[src/rtl/ctrl_resolve_unit.sv]
// rtl/ctrl_resolve_unit.sv - control-ALU result consumer: recovery pulse, squash window, predictor update queue
module ctrl_resolve_unit #(
    parameter int SIZE_PC       = 32,
    parameter int DEPTH         = 4,
    parameter int SQUASH_CYCLES = 2
) (
    input  logic               clk,
    input  logic               reset,
    input  logic               valid_i,
    input  logic [SIZE_PC-1:0] pc_i,
    input  logic [SIZE_PC-1:0] nextPC_i,
    input  logic               direction_i,
    input  logic [7:0]         flags_i,
    input  logic               flush_i,
    output logic               recover_o,
    output logic [SIZE_PC-1:0] recoverPC_o,
    output logic               updValid_o,
    input  logic               updReady_i,
    output logic [SIZE_PC-1:0] updPC_o,
    output logic [SIZE_PC-1:0] updTarget_o,
    output logic               updDir_o,
    output logic               updCond_o,
    output logic               full_o,
    output logic               overflow_o,
    output logic [31:0]        brCount_o,
    output logic [31:0]        mispCount_o
);

    localparam int AW  = (DEPTH > 1) ? $clog2(DEPTH) : 1;
    localparam int CW  = AW + 1;
    localparam int SCW = $clog2(SQUASH_CYCLES + 1);
    localparam logic [CW-1:0]  DEPTH_C  = CW'(DEPTH);
    localparam logic [SCW-1:0] SQUASH_C = SCW'(SQUASH_CYCLES);

    typedef enum logic {IDLE, SQUASH} state_t;

    state_t         state, state_next;
    logic [SCW-1:0] squash_cnt, squash_cnt_next;

    logic [SIZE_PC-1:0] pc_mem  [DEPTH];
    logic [SIZE_PC-1:0] tgt_mem [DEPTH];
    logic               dir_mem [DEPTH];
    logic               cond_mem[DEPTH];

    logic [AW-1:0] wr_ptr, rd_ptr;
    logic [CW-1:0] count;

    logic accept, mispredict, q_full, q_nonempty, push, pop;

    assign accept     = valid_i & flags_i[7] & flags_i[2] & (state == IDLE) & ~flush_i;
    assign mispredict = accept & flags_i[0];
    assign q_full     = (count == DEPTH_C);
    assign q_nonempty = (count != '0);
    assign pop        = q_nonempty & updReady_i;
    // A full queue still takes a push when the head leaves in the same cycle.
    assign push       = accept & (~q_full | pop);

    // Next-state logic: squash window is entered on an accepted mispredict, flush forces idle.
    always_comb begin
        state_next      = state;
        squash_cnt_next = squash_cnt;
        if (flush_i) begin
            state_next      = IDLE;
            squash_cnt_next = '0;
        end else begin
            case (state)
                IDLE: begin
                    if (mispredict) begin
                        state_next      = SQUASH;
                        squash_cnt_next = SQUASH_C;
                    end
                end
                SQUASH: begin
                    squash_cnt_next = squash_cnt - SCW'(1);
                    if (squash_cnt <= SCW'(1)) begin
                        state_next      = IDLE;
                        squash_cnt_next = '0;
                    end
                end
                default: begin
                    state_next      = IDLE;
                    squash_cnt_next = '0;
                end
            endcase
        end
    end

    // State register for the squash FSM.
    always_ff @(posedge clk or negedge reset) begin
        if (!reset) begin
            state      <= IDLE;
            squash_cnt <= '0;
        end else begin
            state      <= state_next;
            squash_cnt <= squash_cnt_next;
        end
    end

    // Recovery pulse: one cycle after the accepted mispredict, target held until the next one.
    always_ff @(posedge clk or negedge reset) begin
        if (!reset) begin
            recover_o   <= 1'b0;
            recoverPC_o <= '0;
        end else begin
            recover_o <= mispredict;
            if (mispredict) begin
                recoverPC_o <= nextPC_i;
            end
        end
    end

    // Queue storage; contents need no reset because outputs are gated by occupancy.
    always_ff @(posedge clk) begin
        if (push) begin
            pc_mem[wr_ptr]   <= pc_i;
            tgt_mem[wr_ptr]  <= nextPC_i;
            dir_mem[wr_ptr]  <= direction_i;
            cond_mem[wr_ptr] <= flags_i[5];
        end
    end

    // Queue pointers and occupancy; flush discards everything in flight.
    always_ff @(posedge clk or negedge reset) begin
        if (!reset) begin
            wr_ptr <= '0;
            rd_ptr <= '0;
            count  <= '0;
        end else if (flush_i) begin
            wr_ptr <= '0;
            rd_ptr <= '0;
            count  <= '0;
        end else begin
            if (push) begin
                wr_ptr <= wr_ptr + AW'(1);
            end
            if (pop) begin
                rd_ptr <= rd_ptr + AW'(1);
            end
            case ({push, pop})
                2'b10:   count <= count + CW'(1);
                2'b01:   count <= count - CW'(1);
                default: count <= count;
            endcase
        end
    end

    // Sticky overflow and saturating statistics; flush leaves these alone.
    always_ff @(posedge clk or negedge reset) begin
        if (!reset) begin
            overflow_o  <= 1'b0;
            brCount_o   <= '0;
            mispCount_o <= '0;
        end else begin
            if (accept && q_full && !pop) begin
                overflow_o <= 1'b1;
            end
            if (accept && brCount_o != 32'hFFFF_FFFF) begin
                brCount_o <= brCount_o + 32'd1;
            end
            if (mispredict && mispCount_o != 32'hFFFF_FFFF) begin
                mispCount_o <= mispCount_o + 32'd1;
            end
        end
    end

    assign updValid_o  = q_nonempty;
    assign updPC_o     = q_nonempty ? pc_mem[rd_ptr]   : '0;
    assign updTarget_o = q_nonempty ? tgt_mem[rd_ptr]  : '0;
    assign updDir_o    = q_nonempty & dir_mem[rd_ptr];
    assign updCond_o   = q_nonempty & cond_mem[rd_ptr];
    assign full_o      = q_full;

endmodule
[config.mk]
export PLATFORM = ihp-sg13g2
export DESIGN_NAME = ctrl_resolve_unit
export DESIGN_NICKNAME = d
export VERILOG_FILES = /design/src/rtl/ctrl_resolve_unit.sv
export SDC_FILE = /design/constraint.sdc
export NUM_CORES = 1
export LEC_CHECK = 0
export ABC_AREA = 0
export ABC_CLOCK_PERIOD_IN_PS = 3300
export BUFFER_PORTS_ARGS = -buffer_cell sg13g2_buf_2
export CAP_MARGIN = 20
export CORE_MARGIN = 24
export CORE_UTILIZATION = 62
export DETAILED_ROUTE_END_ITERATION = 6
export PLACE_DENSITY = 0.87
export SLEW_MARGIN = 30
export SYNTH_ARGS = -nofsm -noshare
export SYNTH_HDL_FRONTEND = slang
export SYNTH_SLANG_ARGS = --single-unit
[constraint.sdc]
create_clock -name clk -period 3.3 [get_ports clk]
set_input_delay 0.66 -clock clk [delete_from_list [all_inputs] [get_ports clk]]
set_output_delay 0.66 -clock clk [all_outputs]
set_load 0.02 [all_outputs]
==> results of run 1 <==
[worst min-delay path, delay by kind of cell (launching register included)]
kind	cells	cell delay, ns
buffers and inverters	1	0.04
AO/OA/AOI/OAI	1	0.04
flip-flops	1	0.17
[power groups by stage]
stage               clock network (W)  logic, W  registers, W
global route                  0.00372  0.000988       0.00682
detailed placement                  0  0.000910       0.00684
global placement                    0  0.000892       0.00682
CTS                           0.00357  0.000923       0.00679
finish                        0.00356  0.000920       0.00679
floorplan                           0  0.000555       0.00686
[cell families after synthesis]
group,count (synthesis)
AO/OA/AOI/OAI,21
buffers and inverters,106
AND/OR/NAND/NOR,258
other,1
flip-flops,372
XOR/XNOR,50
multiplexers,370
[layout make-up]
class / count / area (um^2) / area share
repair buffers: 351 / 3010 / 0.0811
clock inverters: 1 / 10.9 / 0.000293
multi-input cells: 699 / 11500 / 0.309
clock buffers: 57 / 2390 / 0.0644
tie cells: 264 / 1920 / 0.0516
inverters: 19 / 105 / 0.00284
flip-flops and latches: 372 / 18200 / 0.491
[cell usage in the layout (no fill, tap or decap), types with 32 or more instances in the layout]
cell type,count
sg13g2_buf_2,245
sg13g2_mux2_1,304
sg13g2_dfrbpq_1,372
sg13g2_xnor2_1,39
sg13g2_nor2b_1,71
sg13g2_tiehi,264
sg13g2_nand4_1,32
sg13g2_mux4_1,66
sg13g2_buf_1,105
sg13g2_buf_16,48
[registers in the layout, summed over array words and instances (netlist names)]
| register | count |
|---|---|
| pc_mem | 128 |
| tgt_mem | 128 |
| brCount_o | 32 |
| mispCount_o | 32 |
| recoverPC_o | 32 |
| cond_mem | 4 |
| dir_mem | 4 |
| count | 3 |
| rd_ptr | 2 |
| squash_cnt | 2 |
| wr_ptr | 2 |
| overflow_o | 1 |
| recover_o | 1 |
| state | 1 |
[through the flow]
step	power (W)	hold WS [ns]	setup slack, ns	cell area, um^2	instances
final	0.0113	0.286	0.838	37100	1763
after global routing	0.0115	0.307	0.651	37100	1763
after CTS	0.0113	0.285	0.767	37100	1763
after detailed placement	0.00775	0.278	0.918	34700	1705
after global placement	0.00771	0.277	0.963	34700	1705
after floorplan	0.00741	0.290	1.55	32600	1441
[per-layer routing]
layer,vias up,global-route usage
Metal1,5527,-
Metal2,4830,0.253
Metal3,146,0.156
Metal4,0,0.000649
Metal5,-,0
[path summary, 6_finish.rpt]
kind	slack, ns	depth (start not counted)	end
setup / recovery	0.84	5	updPC_o[21]
hold / removal	0.29	2	overflow_o
setup reg to reg	1.31	8	pc_mem[1][5]
hold reg to reg	0.29	2	overflow_o
max in group asynchronous	1.91	4	recoverPC_o[0]
min in group asynchronous	0.60	1	brCount_o[15]
==> reports/metrics.csv, run 1 <==
stage,metric,value,unit
layout,layout net count,1841,
placed_design,Post-DP HPWL,43.1,mm
die,boundary pin count,244,
worst_setup_path,beginning of the worst register-to-register path,count[1],
die,Die Span X,271,um
worst_setup_path,"Critical Path, Cell by Cell",buf_2 > buf_1 > mux4_1 > nor2b_1 > buf_2,
synthesis,most used standard cell by instance count after synthesis,sg13g2_dfrbpq_1,
synthesis,xor and xnor area share after synthesis,0.0236,
cts,CTS resizes,0,
job,max-cap violations,0,
power,Logic pwr share,0.082,
die,Die Height,271,um
die,Core Footprint,48700,um^2
worst_setup_path,CP Buf/Inv Count,3,
routing,WL final,56.6,mm
worst_setup_path,crit-path max FO,8,
sta,final critical-path required period,2.46,ns
worst_setup_path,Worst Setup End Kind,primary output,
worst_hold_path,start point of the worst min-delay path,overflow_o,
power,Max rail drop VDD,3.46,mV
routing,uppermost signal routing layer after detailed routing,Metal4,
sta,share of the clock period used by the worst path after layout,0.746,
power,share of power burned in the clock network,0.315,
sta,endpoints failing hold,0,
routing,antenna-violating nets left,0,
synthesis,"Distinct cells, synth",34,
sta,transition time at the pin with the least slew margin,0.458,ns
global_routing,Congestion Overflow GR,0,
cts,Clock Tree Buf Depth,3,
placed_design,last weighted congestion value of the routability-driven placer,0.557,
die,initial core utilization,0.630,
worst_hold_path,Hold Path Class,reg2reg,
routing,wire length per cell after detailed routing,32.1,um
worst_setup_path,WP data arrival,1.80,ns
power,ratio of total power to cell area,304,nW/um^2
worst_setup_path,most frequent CP cell,sg13g2_buf_2,
synthesis,synthesized instance count,1178,
worst_setup_path,worst endpoint required time,2.64,ns
global_routing,antenna violations before repair,0,
synthesis,post-synthesis instance area,30700,um^2
synthesis,top cell types by occurrence after synthesis,"sg13g2_dfrbpq_1 (372), sg13g2_mux2_1 (304), sg13g2_nor2b_1 (71)",
layout,ant diodes,0,
routing,starting DRC count in detailed routing,440,
power,NetSw,0.00179,W
layout,layout cell share with drive strength beyond 1,0.177,
cts,number of buffers inserted during clock tree synthesis,56,
sta,Peak Freq,0.406,GHz
routing,Metal4 routed WL,931,um
layout,Final Core Density,0.762,
sta,max-fanout violation count,0,
worst_setup_path,startpoint types,flip-flop,
synthesis,"synthesized-area fraction occupied by ao, oa, aoi and oai cells",0.00650,
power,switch share,0.159,
synthesis,synthesized-area fraction occupied by and/or/nand/nor cells,0.0816,
routing,router iterations before antenna repair,4,
sta,relative slew slack,0.817,
worst_setup_path,longest individual stage delay on the worst path,0.40,ns
global_routing,vias in the first global route,11500,
routing,post-route DRC violation count,0,
placed_design,port bufs,239,
sta,Slew Limit Fails,0,
sta,worst-case clock skew,0.0103,ns
cts,Worst-path clk slew,0.02,ns
routing,post-DR vias/cell,5.96,
routing,Metal3 Routed Length,24.2,mm
layout,number of filler instances in the final layout,1796,
synthesis,top_reg_cell synth,sg13g2_dfrbpq_1,
power,internal cell power,0.00948,W
synthesis,share of Yosys cell area claimed by the top area cell type,0.593,
synthesis,portion of the post-synthesis area used by sequential elements,0.593,
die,Core Rows,58,
worst_setup_path,Worst Setup SP,rd_ptr[0],
global_routing,maximum number of pins on one net before global-route repair,9,
synthesis,main combinational cell family by area after synthesis,multiplexers,
cts,CTS Hold Bufs,0,
die,die outline area,73200,um^2
cts,clock net sink count,372,
global_routing,overall global routing resource usage,0.0998,
global_routing,wire length of the first global-routing pass,85.3,mm
routing,via count,10500,
sta,RSZ-0062 raised after global routing,no,
cts,TritonCTS clock tree,built,
cts,worst skew pair latency,0.32,ns
worst_setup_path,master of the slowest instance on the critical path,sg13g2_buf_1,
synthesis,Seq cells post-synth,372,
cts,root buffer cell,sg13g2_buf_8,
layout,Area growth syn-to-layout,20.8,%
power,static power due to leakage,1010,nW
sta,count of endpoints failing setup in the final report,0,
cts,post-CTS setup repair buffer count,0,
synthesis,mux contribution to synthesized area,0.261,
sta,setup TNS,0,ns
synthesis,cell taking the most area after synthesis,sg13g2_dfrbpq_1,
power,part of the power in registers,0.603,
synthesis,synth top area cells,"sg13g2_dfrbpq_1 (59%), sg13g2_mux2_1 (18%), sg13g2_mux4_1 (8.2%)",
routing,Metal2 routed wirelength after detailed routing,31.4,mm
synthesis,Yosys warning count,1,
cts,CTS H-tree lvls,3,
synthesis,average size of a mapped cell,26.1,um^2
outcome,run status,finished clean,
worst_setup_path,kind of cell adding the most delay to the critical path,buffers and inverters,
die,# Taps,0,
worst_setup_path,critical path class,reg2out,
(Power assumes the default switching activity.)
==> inputs of run 2 (changes only) <==
ABC_AREA = 1   (was 0)
ABC_CLOCK_PERIOD_IN_PS = 2300   (was 3300)
CORE_UTILIZATION = 58   (was 62)
PLACE_DENSITY = 0.82   (was 0.87)
clock period = 2.3 ns   (was 3.3 ns; I/O delays follow)
==> reports/metrics.csv, run 2 <==
stage,metric,value,unit,change
synthesis,top_reg_cell synth,sg13g2_dfrbpq_1,,unchanged
worst_setup_path,WP data arrival,2.51,ns,was 1.80 ns
worst_hold_path,Hold Path Class,reg2reg,,unchanged
sta,worst-case clock skew,0.0109,ns,was 0.0103 ns
synthesis,cell taking the most area after synthesis,sg13g2_dfrbpq_1,,unchanged
cts,Worst-path clk slew,0.03,ns,was 0.02 ns
sta,setup ws final,-0.00291,ns,was 0.838 ns
die,Die Span X,281,um,was 271 um
power,ratio of total power to cell area,434,nW/um^2,was 304 nW/um^2
global_routing,antenna violations before repair,0,,unchanged
synthesis,synthesized instance count,1965,,was 1178
layout,layout net count,2731,,was 1841
worst_setup_path,startpoint types,flip-flop,,unchanged
synthesis,top cell types by occurrence after synthesis,"sg13g2_dfrbpq_1 (372), sg13g2_o21ai_1 (363), sg13g2_nand2_1 (336)",,"was sg13g2_dfrbpq_1 (372), sg13g2_mux2_1 (304), sg13g2_nor2b_1 (71)"
cts,CTS Hold Bufs,0,,unchanged
die,Core Footprint,52800,um^2,was 48700 um^2
cts,root buffer cell,sg13g2_buf_8,,unchanged
synthesis,main combinational cell family by area after synthesis,simple AND/OR/NAND/NOR gates,,was multiplexers
global_routing,maximum number of pins on one net before global-route repair,9,,unchanged
global_routing,vias in the first global route,14900,,was 11500
synthesis,synthesized-area fraction occupied by and/or/nand/nor cells,0.176,,was 0.0816
routing,via count,15000,,was 10500
synthesis,xor and xnor area share after synthesis,0.0231,,was 0.0236
placed_design,Place WS,-0.106,ns,was 0.918 ns
layout,Regs by FF count,"pc_mem (128), tgt_mem (128)",,unchanged
routing,post-DR vias/cell,5.65,,was 5.96
sta,final critical-path required period,2.30,ns,
worst_setup_path,crit-path max FO,3,,was 8
synthesis,"Distinct cells, synth",28,,was 34
cts,TritonCTS clock tree,built,,unchanged
cts,CTS H-tree lvls,3,,unchanged
outcome,failing checks,negative setup slack,,
worst_setup_path,worst endpoint required time,2.50,ns,was 2.64 ns
cts,clock net sink count,372,,unchanged
layout,multi-input logic area,11200,um^2,was 11500 um^2
synthesis,share of Yosys cell area claimed by the top area cell type,0.579,,was 0.593
die,boundary pin count,244,,unchanged
sta,max-fanout violation count,0,,unchanged
synthesis,average size of a mapped cell,16.0,um^2,was 26.1 um^2
layout,Final Core Density,0.739,,was 0.762
sta,transition time at the pin with the least slew margin,0.314,ns,was 0.458 ns
power,static power due to leakage,1120,nW,was 1010 nW
outcome,run status,"complete, but fails checks",,was finished clean
global_routing,Congestion Overflow GR,0,,unchanged
routing,wire length per cell after detailed routing,24.5,um,was 32.1 um
cts,Clock Tree Buf Depth,3,,unchanged
layout,Area growth syn-to-layout,24.0,%,was 20.8%
sta,RSZ-0062 raised after global routing,yes,,was no
cts,number of buffers inserted during clock tree synthesis,56,,unchanged
synthesis,post-synthesis instance area,31500,um^2,was 30700 um^2
die,Core Rows,60,,was 58
routing,post-route DRC violation count,0,,unchanged
synthesis,most used standard cell by instance count after synthesis,sg13g2_dfrbpq_1,,unchanged
placed_design,port bufs,239,,unchanged
die,# Taps,0,,unchanged
placed_design,last weighted congestion value of the routability-driven placer,0.562,,was 0.557
global_routing,wire length of the first global-routing pass,99.9,mm,was 85.3 mm
synthesis,synth top area cells,"sg13g2_dfrbpq_1 (58%), sg13g2_o21ai_1 (10%), sg13g2_nand2_1 (7.7%)",,"was sg13g2_dfrbpq_1 (59%), sg13g2_mux2_1 (18%), sg13g2_mux4_1 (8.2%)"
synthesis,"synthesized-area fraction occupied by ao, oa, aoi and oai cells",0.156,,was 0.00650
layout,layout cell share with drive strength beyond 1,0.138,,was 0.177
die,Die Height,281,um,was 271 um
synthesis,portion of the post-synthesis area used by sequential elements,0.579,,was 0.593
sta,count of endpoints failing setup in the final report,1,,was 0
layout,"most common cell after layout, fill and taps aside",sg13g2_dfrbpq_1,,unchanged
routing,starting DRC count in detailed routing,800,,was 440
layout,flip-flop and latch area,18200,um^2,about the same
worst_setup_path,longest individual stage delay on the worst path,0.20,ns,was 0.40 ns
die,initial core utilization,0.596,,was 0.630
sta,endpoints failing hold,0,,unchanged
layout,ant diodes,0,,unchanged
placed_design,Post-DP HPWL,50.3,mm,was 43.1 mm
worst_setup_path,"Critical Path, Cell by Cell",nand3_1 > nor3_2 > nand4_1 > buf_2 > nor2_2 > nand2_2 > nor3_2 > nand2_2 > nor2_2 > nand2_2 > nor2_2 > nand3_1 > nor3_2 > nand4_1 > nor2_2 > nand2_1 > nand2_1 > nand2_1 > nand2_1 > nand2_1,,was buf_2 > buf_1 > mux4_1 > nor2b_1 > buf_2
layout,number of filler instances in the final layout,2287,,was 1796
synthesis,mux contribution to synthesized area,0.000576,,was 0.261
routing,router iterations before antenna repair,4,,unchanged
layout,most frequent cells in the layout,"sg13g2_dfrbpq_1 (369), sg13g2_o21ai_1 (363), sg13g2_nand2_1 (334)",,"was sg13g2_dfrbpq_1 (372), sg13g2_mux2_1 (304), sg13g2_tiehi (264)"
die,die outline area,78900,um^2,was 73200 um^2
placed_design,placed cells,2579,,was 1705
routing,WL final,64.9,mm,was 56.6 mm
routing,antenna-violating nets left,0,,unchanged
power,Max rail drop VDD,19.2,mV,was 3.46 mV
worst_setup_path,master of the slowest instance on the critical path,sg13g2_nand3_1,,was sg13g2_buf_1
sta,share of the clock period used by the worst path after layout,1.00,,
synthesis,Yosys warning count,1,,unchanged
synthesis,Seq cells post-synth,372,,unchanged
cts,worst skew pair latency,0.32,ns,about the same
sta,Slew Limit Fails,0,,unchanged
worst_setup_path,most frequent CP cell,sg13g2_nand2_1,,was sg13g2_buf_2
layout,non-filler instance count after layout,2653,,was 1763
global_routing,overall global routing resource usage,0.103,,was 0.0998
worst_setup_path,Worst Setup End Kind,flip-flop,,was primary output
job,max-cap violations,0,,unchanged
sta,Peak Freq,0.434,GHz,
sta,relative slew slack,0.875,,was 0.817
worst_setup_path,critical path class,reg2reg,,was reg2out
sta,setup TNS,-0.00291,ns,was 0 ns
## run 2: layer usage
| layer | vias up | global-route usage | wire, um |
|---|---|---|---|
| Metal5 | - | 0 | 0 |
| Metal4 | 0 | 0.00197 | 2050 |
| Metal3 | 368 | 0.164 | 28600 |
| Metal2 | 6810 | 0.254 | 34300 |
| Metal1 | 7814 | - | - |
## run 2: per-stage QoR
| step | cell area (um^2) | hold slack [ns] | total power (W) |
|---|---|---|---|
| 2_1_floorplan | 33400 | 0.261 | 0.0109 |
| 5_1_grt | 39000 | 0.296 | 0.0175 |
| 4_1_cts | 38900 | 0.287 | 0.0170 |
| 3_3_place_gp | 36500 | 0.274 | 0.0118 |
| 3_5_place_dp | 36500 | 0.279 | 0.0119 |
| 6_report | 39000 | 0.283 | 0.0169 |
## run 2: power by group
group          internal, W  switching (W)
clock              0.00331        0.00180
sequential         0.00947       0.000212
combinational     0.000805        0.00134
total               0.0136        0.00336
## run 2: logic make-up (layout without fill, tap and decap cells)
family / count (synthesis) / after routing
and+or+nand+nor: 678 / 678
AOI/OAI and AO/OA: 542 / 542
other: 1 / 264
DFF: 372 / 372
muxes: 1 / 1
xor gates and xnor gates: 50 / 50
buffers and inverters: 321 / 746
## run 2: cell type report
type / instances / area share
clock inverter: 1 / 0.000279
clock buffer: 57 / 0.0612
tie: 264 / 0.0491
inverter: 192 / 0.0271
multi-input combinational: 1271 / 0.288
sequential: 372 / 0.467
timing repair buffer: 496 / 0.107
## run 2: repair_timing
item                       4_1_cts  5_1_grt
setup buffers                    2       14
setup endpoints to repair       14       48
gates resized for setup          0       18
pin swaps                        0        9
gates cloned                     0        0
## run 2: worst paths after layout
check	from	to	slack (ns)	depth (start not counted)
min	dir_mem[1]	dir_mem[1]	0.28	2
max reg2reg	brCount_o[0]	brCount_o[28]	-0.003	20
min reg2reg	dir_mem[1]	dir_mem[1]	0.28	2
min in group asynchronous	reset	brCount_o[16]	0.51	2
max	brCount_o[0]	brCount_o[28]	-0.003	20
max in group asynchronous	reset	recoverPC_o[8]	1.26	3
## run 2: worst max-delay path: cells and delay by family (launching register included)
| kind | cells | cell delay [ns] |
|---|---|---|
| AND/OR/NAND/NOR | 19 | 1.89 |
| flip-flops | 1 | 0.18 |
| buffers and inverters | 1 | 0.12 |
